## src/rtl/issue_scoreboard.sv

```systemverilog
// Issue scoreboard: tracks in-flight register writes in a fixed-latency shift
// pipeline, stalls decode on RAW hazards and drives the regfile writeback port.
module issue_scoreboard #(
    parameter int WB_LATENCY = 3,
    parameter int CNT_W      = 16
) (
    input  logic             clk,
    input  logic             rst_n,
    input  logic             dec_valid_in,
    input  logic [4:0]       dec_rs1_in,
    input  logic [4:0]       dec_rs2_in,
    input  logic             dec_rs2_used_in,
    input  logic [4:0]       dec_rd_in,
    input  logic             dec_we_in,
    input  logic             flush_in,
    output logic             issue_out,
    output logic             stall_out,
    output logic             wb_valid_out,
    output logic [4:0]       wb_rd_out,
    output logic [31:0]      busy_map_out,
    output logic [CNT_W-1:0] stall_count_out
);

    logic [WB_LATENCY-1:0] stage_v_q, stage_v_d;
    logic [4:0]            stage_rd_q [WB_LATENCY];
    logic [4:0]            stage_rd_d [WB_LATENCY];
    logic [31:0]           busy_map_q, busy_map_d;
    logic [CNT_W-1:0]      stall_cnt_q, stall_cnt_d;
    logic                  hazard_s;
    logic                  issue_s;
    logic                  stall_s;

    // Hazard detection and issue/stall decision; busy_map_q mirrors the current stages.
    always_comb begin
        hazard_s = dec_valid_in &
                   (((dec_rs1_in != 5'd0) & busy_map_q[dec_rs1_in]) |
                    (dec_rs2_used_in & (dec_rs2_in != 5'd0) & busy_map_q[dec_rs2_in]));
        stall_s  = rst_n & hazard_s & ~flush_in;
        issue_s  = rst_n & dec_valid_in & ~hazard_s & ~flush_in;
    end

    // Next state of the shift pipeline, busy map and saturating stall counter.
    always_comb begin
        stage_v_d  = '0;
        busy_map_d = 32'd0;
        for (int k = 0; k < WB_LATENCY; k++) begin
            stage_rd_d[k] = 5'd0;
        end
        for (int k = WB_LATENCY - 1; k > 0; k--) begin
            if (flush_in) begin
                stage_v_d[k]  = 1'b0;
                stage_rd_d[k] = 5'd0;
            end else begin
                stage_v_d[k]  = stage_v_q[k-1];
                stage_rd_d[k] = stage_rd_q[k-1];
            end
        end
        // x0 writes and non-writing instructions enter as bubbles.
        if (issue_s && dec_we_in && (dec_rd_in != 5'd0)) begin
            stage_v_d[0]  = 1'b1;
            stage_rd_d[0] = dec_rd_in;
        end else begin
            stage_v_d[0]  = 1'b0;
            stage_rd_d[0] = 5'd0;
        end
        for (int k = 0; k < WB_LATENCY; k++) begin
            if (stage_v_d[k]) begin
                busy_map_d[stage_rd_d[k]] = 1'b1;
            end else begin
                busy_map_d = busy_map_d;
            end
        end
        if (stall_s && (stall_cnt_q != {CNT_W{1'b1}})) begin
            stall_cnt_d = stall_cnt_q + CNT_W'(1);
        end else begin
            stall_cnt_d = stall_cnt_q;
        end
    end

    // State registers; reset discards every in-flight entry immediately.
    always_ff @(posedge clk or negedge rst_n) begin
        if (!rst_n) begin
            stage_v_q   <= '0;
            busy_map_q  <= 32'd0;
            stall_cnt_q <= '0;
            for (int k = 0; k < WB_LATENCY; k++) begin
                stage_rd_q[k] <= 5'd0;
            end
        end else begin
            stage_v_q   <= stage_v_d;
            busy_map_q  <= busy_map_d;
            stall_cnt_q <= stall_cnt_d;
            for (int k = 0; k < WB_LATENCY; k++) begin
                stage_rd_q[k] <= stage_rd_d[k];
            end
        end
    end

    assign issue_out       = issue_s;
    assign stall_out       = stall_s;
    assign wb_valid_out    = stage_v_q[WB_LATENCY-1];
    assign wb_rd_out       = stage_rd_q[WB_LATENCY-1];
    assign busy_map_out    = busy_map_q;
    assign stall_count_out = stall_cnt_q;

endmodule

```

## config.mk

```make
export PLATFORM = asap7
export DESIGN_NAME = issue_scoreboard
export DESIGN_NICKNAME = d
export VERILOG_FILES = /design/src/rtl/issue_scoreboard.sv
export SDC_FILE = /design/constraint.sdc
export NUM_CORES = 1
export LEC_CHECK = 0
export BUFFER_PORTS_ARGS = -buffer_cell BUFx2_ASAP7_75t_R
export CORE_ASPECT_RATIO = 1.2
export CORE_UTILIZATION = 38
export CORNER = TC
export DETAILED_ROUTE_END_ITERATION = 8
export PLACE_DENSITY = 0.58
export SYNTH_ARGS = -nofsm -noshare
export SYNTH_HDL_FRONTEND = slang
export SYNTH_SLANG_ARGS = --single-unit
```

## constraint.sdc

```tcl
# times in ps, capacitances in fF
create_clock -name clk -period 454 [get_ports clk]
set_input_delay 45.4 -clock clk [delete_from_list [all_inputs] [get_ports clk]]
set_output_delay 45.4 -clock clk [all_outputs]
set_load 0.5 [all_outputs]
```

==> impl_metrics.py, run 1 <==
metrics = {
    "global_route": {
        "grt_pass1_wl_um": 2170,
        "grt_pass1_vias": 4360,
        "grt_usage": 0.0817,
        "overflow": 0,
        "grt_max_degree": 67,
    },
    "synthesis": {
        "yosys.cell_count.top_type": "INVx1",
        "synth-seq-area-share": 0.421,
        "synth-main-ff-cell": "DFFASRHQNx1",
        "ys_top_cells_by_area": "DFFASRHQNx1 42%, AND3x1 6.0%, INVx1 6.0%",
        "yosys.area.top_type_share": 0.421,
        "synth_seq_cells": 66,
        "syn_avg_cell_area_um2": 0.133,
        "netlist_area_um2": 59.4,
        "synth_top_area_cell": "DFFASRHQNx1",
        "yosysWarnings": 1,
        "ys_top_cells_by_count": "82 x INVx1, 66 x DFFASRHQNx1, 41 x AND3x1",
        "netlist_instances": 445,
        "synthArstFlopShare": 1.00,
        "yosysUniqueCellTypes": 33,
    },
    "sta": {
        "layout_min_cycle_time_ps": 438,
        "finalSetupTns_ps": 0,
        "drv_slew": 0,
        "worstMarginPinSlew_ps": 211,
        "rsz0062_at_grt": "no",
        "fin_worst_skew_ps": 5.41,
        "relSlewSlack": 0.340,
        "setup_viol": 0,
        "fmax_mhz": 2280,
        "fin_crit_sh": 0.965,
        "hold_viol": 0,
    },
    "routing": {
        "post_drt_wl_per_cell_um": 2.04,
        "remaining_drc_errors": 0,
        "drt-initial-drc-count": 125,
        "viasPerCell": 6.64,
        "postRouteAntennaNets": 0,
        "drt-pass1-iter-count": 3,
        "via_count": 4558,
        "totalWireLength_um": 1400,
    },
    "cts": {
        "hold_buffers": 0,
        "path_clk_slew_ps": 23,
        "cts_setup_buffers": 0,
        "cts_resized": 0,
        "htree_levels": 3,
        "cts_tree": "done",
        "clk_latency_ps": 64,
        "root_buffer": "BUFx4",
        "cts_buffers": 9,
        "clockBufferDepth": 2,
        "cts.sink_count": 66,
    },
    "min_path": {
        "hold_path_class": "primary input to flip-flop",
    },
    "critical_path": {
        "worstPathRequired_ps": 409,
        "cp_common_cell": "OA211x2",
        "cp-start-kind": "flip-flop",
        "arrival_ps": 393,
        "critPathBufInv": 2,
        "cp_cell_sequence": "NAND2x1 > OA211x2 > AO21x1 > OR4x1 > OA211x2 > AOI211x1 > BUFx3 > BUFx2",
        "crit_family": "compound AO/OA/AOI/OAI gates",
        "critPathSlowestCell": "DFFASRHQNx1",
        "cp_max_fo": 12,
        "max_stage_delay_ps": 75,
        "worstSetupPathType": "flip-flop to primary output",
        "setup.worst_path.end_class": "primary output",
    },
    "finish": {
        "multi_input_area_um2": 28.8,
        "syn_to_final_growth_pct": 19.7,
        "utilization": 0.464,
        "n_antenna_cell": 0,
        "drive_above_1_share": 0.287,
        "final_nets": 602,
        "nFillCells": 853,
        "seqCellArea_um2": 25.0,
    },
    "pwr": {
        "p_per_area_mw_per_mm2": 5510,
        "leakage_nw": 51.5,
        "p_total_w": 0.000392,
        "peakVddDrop_v": 0.00144,
    },
    "placed_design": {
        "place.port_buffers": 76,
        "gp_congestion": 0.532,
        "place_hpwl_um": 1120,
    },
    "floorplan": {
        "fp.dieW_um": 13.4,
        "initial_core_util": 0.388,
        "die_y_um": 15.7,
        "dieArea_um2": 211,
        "coreArea_um2": 153,
        "rows": 50,
        "ios": 77,
    },
    "run": {
        "maxCapViolCount": 0,
    },
    "run_status": {
        "outcome": "finished clean",
    },
}
final timing paths:
| kind | from | cells past startpoint | slack [ps] | endpoint |
|---|---|---|---|---|
| min in group asynchronous | rst_n | 2 | 20 | stall_count_out[8]$_DFFE_PN0P_ |
| max | busy_map_out[9]$_DFF_PN0_ | 8 | 16 | issue_out |
| min | dec_rd_in[3] | 2 | 8 | stage_rd_q[13]$_DFF_PN0_ |
| min reg2reg | stage_rd_q[6]$_DFF_PN0_ | 1 | 59 | wb_rd_out[1]$_DFF_PN0_ |
| max in group asynchronous | rst_n | 2 | 373 | busy_map_out[30]$_DFF_PN0_ |
| max reg2reg | busy_map_out[9]$_DFF_PN0_ | 9 | 81 | busy_map_out[27]$_DFF_PN0_ |
cell usage in the layout, fill, tap and decap left out, types with 13 or more instances in the layout:
master and count:
AND3x1 41, AND4x1 13, AO21x1 29, AO21x2 16, AO22x1 27, BUFx2 77
DFFASRHQNx1 66, INVx1 82, NAND2x1 28, NOR2x1 27, OA211x2 25, TIEHIx1 66
metal layers:
metal  wire (um)  track usage  part of all wire
M2           502        0.172              0.36
M3           751        0.179              0.54
M5            46       0.0237             0.033
M7             0            0                 0
M6             0            0                 0
M4            98       0.0203             0.070
area by class of cell:
type / count / area share
well taps: 100 / 0.0410
repair buffers: 80 / 0.0837
inverters: 82 / 0.0504
tie cells: 66 / 0.0406
clock inverters: 4 / 0.00841
multi-input cells: 276 / 0.405
clock buffers: 12 / 0.0193
flip-flops and latches: 66 / 0.352
stage by stage:
step           instance area [um2]  cells  hold WS (ps)  setup WS (ps)
2_1_floorplan                 62.2    510          24.2            101
3_3_place_gp                  69.1    670          62.1           56.5
3_5_place_dp                  69.1    670          61.8           49.3
4_1_cts                       71.1    686          5.30           14.7
5_1_grt                       71.1    686          3.67          0.372
6_report                      71.1    686          8.25           16.1
where the power goes:
group,switching [W],internal [W],total [W]
Clock,0.0000655,0.0000592,0.000125
Sequential,0.0000214,0.000140,0.000162
Combinational,0.0000518,0.0000533,0.000105
logic make-up (layout without fill, tap and decap cells):
| logic type | Yosys count | count (layout) | share of synthesized area |
|---|---|---|---|
| DFF | 66 | 66 | 0.421 |
| and+or+nand+nor | 146 | 146 | 0.224 |
| AOI/OAI and AO/OA | 117 | 117 | 0.223 |
| buffers and inverters | 102 | 178 | 0.0935 |
| other | 1 | 66 | 0.000736 |
| xor gates and xnor gates | 13 | 13 | 0.0371 |
state kept, by name, summed over array words and instances (netlist names):
signal,cells
busy_map_out,32
stall_count_out,16
stage_rd_q,10
wb_rd_out,5
stage_v_q,3
No activity file was read; power rests on OpenSTA's default activity.
==> run 2: changes to the inputs <==
--- a/config.mk
+++ b/config.mk
@@ -10,7 +10,7 @@
 export CORE_UTILIZATION = 38
 export CORNER = TC
 export DETAILED_ROUTE_END_ITERATION = 8
-export PLACE_DENSITY = 0.58
+export PLACE_DENSITY = 0.6
 export SYNTH_ARGS = -nofsm -noshare
 export SYNTH_HDL_FRONTEND = slang
 export SYNTH_SLANG_ARGS = --single-unit
==> constraint.sdc (replaced) <==
# times in ps, capacitances in fF
create_clock -name clk -period 380 [get_ports clk]
set_input_delay 38 -clock clk [delete_from_list [all_inputs] [get_ports clk]]
set_output_delay 38 -clock clk [all_outputs]
set_load 0.5 [all_outputs]
==> impl_metrics.py, run 2 (synthesis gave the netlist of run 1 again) <==
metrics = {
    "run_status": {
        "outcome": "complete, but fails checks",
        "failed_checks": "negative setup slack",
    },
    "floorplan": {
        "initial_core_util": 0.388,
        "rows": 50,
        "fp.dieW_um": 13.4,
        "die_y_um": 15.7,
        "coreArea_um2": 153,
        "dieArea_um2": 211,
        "ios": 77,
    },
    "cts": {
        "cts.sink_count": 66,
        "cts_buffers": 9,
        "htree_levels": 3,
        "root_buffer": "BUFx4",
        "cts_tree": "done",
        "path_clk_slew_ps": 21,
        "clockBufferDepth": 2,
        "clk_latency_ps": 62,
    },
    "routing": {
        "postRouteAntennaNets": 0,
        "remaining_drc_errors": 0,
        "post_drt_wl_per_cell_um": 1.97,
        "via_count": 4697,
        "drt-initial-drc-count": 84,
        "drt-pass1-iter-count": 4,
        "wl_m4_um": 119,
        "totalWireLength_um": 1390,
        "viasPerCell": 6.64,
        "wl_m3_um": 745,
        "wirelength_m2_um": 481,
    },
    "pwr": {
        "p_total_w": 0.000458,
        "peakVddDrop_v": 0.00241,
        "leakage_nw": 54.8,
        "p_per_area_mw_per_mm2": 6290,
    },
    "global_route": {
        "grt_pass1_wl_um": 2150,
        "grt_usage": 0.0808,
        "grt_max_degree": 67,
        "grt_pass1_vias": 4283,
        "overflow": 0,
    },
    "sta": {
        "rsz0062_at_grt": "yes",
        "setup_viol": 7,
        "finalSetupTns_ps": -30.3,
        "hold_viol": 0,
        "fmax_mhz": 2540,
        "relSlewSlack": 0.367,
        "worstMarginPinSlew_ps": 202,
        "fin_worst_skew_ps": 5.03,
        "fin_crit_sh": 1.04,
        "drv_slew": 0,
        "setup_slack_ps": -13.5,
        "layout_min_cycle_time_ps": 393,
    },
    "finish": {
        "mostFrequentLayoutCells": "82 x INVx1, 75 x BUFx2, 66 x DFFASRHQNx1, 66 x TIEHIx1, 40 x AND3x1",
        "nFillCells": 839,
        "largest_reg_flops": 32,
        "utilization": 0.476,
        "fin_cells": 707,
        "n_antenna_cell": 0,
        "drive_above_1_share": 0.315,
        "final_nets": 625,
        "seqCellArea_um2": 25.0,
        "syn_to_final_growth_pct": 22.6,
        "layout_commonest_cell": "INVx1",
        "multi_input_area_um2": 28.9,
    },
    "placed_design": {
        "place_hpwl_um": 1120,
        "place_inst": 680,
        "pre_cts_slack_ps": 6.11,
        "place.port_buffers": 76,
        "gp_congestion": 0.538,
    },
    "critical_path": {
        "cp_max_fo": 3,
        "setup.worst_path.end_class": "primary output",
        "worstPathRequired_ps": 342,
        "cp-start-kind": "flip-flop",
        "arrival_ps": 355,
        "worstSetupPathType": "flip-flop to primary output",
    },
    "min_path": {
        "hold_path_class": "primary input to flip-flop",
    },
    "run": {
        "maxCapViolCount": 0,
    },
}
## run 2: path summary, 6_finish.rpt
path | end | start | depth (start not counted) | slack, ps
hold / removal | stage_rd_q[13]$_DFF_PN0_ | dec_rd_in[3] | 2 | 4
setup reg to reg | busy_map_out[23]$_DFF_PN0_ | busy_map_out[31]$_DFF_PN0_ | 10 | -2
setup / recovery | stall_out | busy_map_out[31]$_DFF_PN0_ | 9 | -13
min in group asynchronous | stall_count_out[9]$_DFFE_PN0P_ | rst_n | 2 | 21
max in group asynchronous | busy_map_out[16]$_DFF_PN0_ | rst_n | 2 | 303
hold reg to reg | stage_v_q[1]$_DFF_PN0_ | stage_v_q[0]$_DFF_PN0_ | 1 | 57
## run 2: stage by stage
stage                     hold slack [ps]  area (um2)
final                                4.07        72.8
after global routing                0.695        72.8
after CTS                            1.53        72.3
after detailed placement             61.8        70.1
after global placement               61.6        70.1
after floorplan                      16.8        62.2
## run 2: final cells by class
class / instances / share of cell area
tie: 66 / 0.0396
clock inverter: 4 / 0.00481
inverter: 82 / 0.0493
tap: 100 / 0.0400
sequential: 66 / 0.344
multi-input combinational: 276 / 0.396
clock buffer: 10 / 0.0150
timing repair buffer: 103 / 0.111
## run 2: per-layer routing
layer | share of wire | vias to the layer above | track usage
M4 | 0.086 | 50 | 0.0198
M7 | 0 | - | 0
M5 | 0.031 | 0 | 0.0229
M2 | 0.35 | 2572 | 0.171
M1 | - | 1776 | -
M3 | 0.54 | 299 | 0.177
M6 | 0 | 0 | 0
## run 2: critical path, stage by stage (launching register included)
cell and delay (ps):
DFFASRHQNx1 69, NAND2x1 13, OA211x2 37, AO21x1 26, OA21x2 25, OR5x1 51
AO21x2 35, NAND2x1 12, INVx1 9, BUFx3 17
## run 2: power by group
part	internal [W]	leakage [nW]	switching, W
clock network	0.0000565	1.72	0.0000730
registers	0.000168	10.0	0.0000238
logic	0.0000717	43.1	0.0000656
total	0.000296	54.8	0.000162
## run 2: what timing repair did
action                                  in CTS  in global routing
endpoints found under the hold margin        1                  0
pin swaps                                   11                 10
hold buffers                                 1                  0
resized for setup                            3                  4
setup buffers                                8                  4
cloned                                       0                  0
endpoints found under the setup margin       2                  2
==> run 3: changes to the inputs <==
--- a/config.mk
+++ b/config.mk
@@ -7,10 +7,10 @@
 export LEC_CHECK = 0
 export BUFFER_PORTS_ARGS = -buffer_cell BUFx2_ASAP7_75t_R
 export CORE_ASPECT_RATIO = 1.2
-export CORE_UTILIZATION = 38
+export CORE_UTILIZATION = 35
 export CORNER = TC
 export DETAILED_ROUTE_END_ITERATION = 8
-export PLACE_DENSITY = 0.6
+export PLACE_DENSITY = 0.57
 export SYNTH_ARGS = -nofsm -noshare
 export SYNTH_HDL_FRONTEND = slang
 export SYNTH_SLANG_ARGS = --single-unit
==> impl_metrics.py, run 3 (synthesis gave the netlist of run 1 again) <==
metrics = {
    "critical_path": {
        "cp_max_fo": 3,
        "cp-start-kind": "flip-flop",
        "setup.worst_path.end_class": "primary output",
        "arrival_ps": 358,
        "worstPathRequired_ps": 342,
        "rrSetupSlack_ps": 13,
        "worstSetupPathType": "flip-flop to primary output",
    },
    "cts": {
        "cts_tree": "done",
        "root_buffer": "BUFx4",
        "cts_buffers": 9,
        "cts.sink_count": 66,
        "path_clk_slew_ps": 21,
        "htree_levels": 3,
        "clockBufferDepth": 2,
        "clk_latency_ps": 62,
    },
    "routing": {
        "totalWireLength_um": 1400,
        "remaining_drc_errors": 0,
        "postRouteAntennaNets": 0,
        "drt-pass1-iter-count": 3,
        "viasPerCell": 6.50,
        "post_drt_wl_per_cell_um": 1.98,
        "via_count": 4597,
        "drt-initial-drc-count": 127,
    },
    "pwr": {
        "switchingPower_w": 0.000163,
        "p_per_area_mw_per_mm2": 6250,
        "leakage_nw": 53.7,
        "power_frac_seq": 0.423,
        "power_frac_clock": 0.275,
        "p_int_w": 0.000289,
        "power_frac_comb": 0.303,
        "p_sw_frac": 0.360,
        "peakVddDrop_v": 0.00179,
        "p_total_w": 0.000452,
    },
    "floorplan": {
        "rows": 52,
        "dieArea_um2": 226,
        "ios": 77,
        "initial_core_util": 0.358,
        "coreArea_um2": 166,
        "fp.dieW_um": 13.9,
        "die_y_um": 16.3,
    },
    "placed_design": {
        "place_hpwl_um": 1130,
        "place.port_buffers": 76,
        "place_inst": 683,
        "gp_congestion": 0.527,
    },
    "sta": {
        "layout_min_cycle_time_ps": 396,
        "rsz0062_at_grt": "yes",
        "fin_crit_sh": 1.04,
        "hold_viol": 0,
        "setup_viol": 2,
        "drv_slew": 0,
        "setup_slack_ps": -15.7,
        "fmax_mhz": 2530,
        "worstMarginPinSlew_ps": 208,
        "relSlewSlack": 0.350,
        "fin_worst_skew_ps": 4.96,
    },
    "global_route": {
        "grt_use_m3": 0.169,
        "grt-busiest-layer": "M3",
        "grt_pass1_wl_um": 2200,
        "grt_usage": 0.0764,
        "grt_util_m4": 0.0208,
        "grt_pass1_vias": 4395,
        "grt_max_degree": 67,
        "overflow": 0,
        "gr-usage-m2": 0.155,
    },
    "finish": {
        "largest_reg_flops": 32,
        "drive_above_1_share": 0.307,
        "n_antenna_cell": 0,
        "fin_cells": 707,
        "mostFrequentLayoutCells": "82 x INVx1, 77 x BUFx2, 66 x DFFASRHQNx1, 66 x TIEHIx1, 41 x AND3x1",
        "final_nets": 621,
        "layout_commonest_cell": "INVx1",
        "syn_to_final_growth_pct": 21.9,
    },
    "min_path": {
        "hold_path_class": "primary input to flip-flop",
    },
    "run_status": {
        "outcome": "complete, but fails checks",
        "failed_checks": "negative setup slack",
    },
    "run": {
        "maxCapViolCount": 0,
    },
}
[run 3: stage by stage]
step,setup TNS [ps],utilization,cell area (um2),worst slack (ps),hold slack (ps)
3_5_place_dp,0,0.423,70.2,0.912,62.2
4_1_cts,-36.1,0.434,72.1,-19.7,2.49
3_3_place_gp,0,0.423,70.2,3.48,61.8
6_report,-24.8,0.436,72.4,-15.7,4.37
5_1_grt,-53.7,0.436,72.4,-27.2,1.15
2_1_floorplan,0,-,62.2,27.3,16.8
[run 3: timing repair]
item,in CTS,in global routing
setup buffers,5,3
pin swaps,10,2
endpoints found under the setup margin,2,6
resized for setup,2,0
endpoints found under the hold margin,2,0
hold buffers,2,0
[run 3: metal layers]
metal | up-vias | wire (um)
M1 | 1767 | -
M2 | 2553 | 516
M3 | 216 | 748
M4 | 61 | 82
M5 | 0 | 57
M6 | 0 | 0
M7 | - | 0
[run 3: worst paths after layout]
check | start | endpoint | depth (start not counted)
max | busy_map_out[15]$_DFF_PN0_ | stall_out | 9
min | dec_rd_in[0] | stage_rd_q[10]$_DFF_PN0_ | 2
max reg2reg | busy_map_out[15]$_DFF_PN0_ | busy_map_out[3]$_DFF_PN0_ | 9
min reg2reg | stage_rd_q[11]$_DFF_PN0_ | stage_rd_q[6]$_DFF_PN0_ | 1
max in group asynchronous | rst_n | busy_map_out[30]$_DFF_PN0_ | 2
min in group asynchronous | rst_n | wb_rd_out[1]$_DFF_PN0_ | 2
[run 3: cell type report]
| class | instances | area [um2] |
|---|---|---|
| clock inverters | 4 | 0.365 |
| clock buffers | 10 | 0.991 |
| tie cells | 66 | 2.89 |
| repair buffers | 99 | 7.73 |
| fillers | 921 | 93.6 |
| inverters | 82 | 3.59 |
| multi-input cells | 276 | 28.8 |
| flip-flops and latches | 66 | 25.0 |
| well taps | 104 | 3.03 |
[run 3: power groups by stage]
stage | sequential [W] | combinational (W) | clock, W
after detailed placement | 0.000196 | 0.000135 | 0
after global placement | 0.000196 | 0.000134 | 0
after floorplan | 0.000195 | 0.0000862 | 0
after CTS | 0.000191 | 0.000137 | 0.000127
after global routing | 0.000194 | 0.000144 | 0.000133
final | 0.000191 | 0.000137 | 0.000124
[run 3: critical path, stage by stage (launching register included)]
cell	delay, ps
DFFASRHQNx1	71
NAND2x1	12
OA211x2	37
AO21x1	25
OR4x1	37
OA211x2	42
AO21x2	33
NAND2x1	13
INVx1	9
BUFx3	17
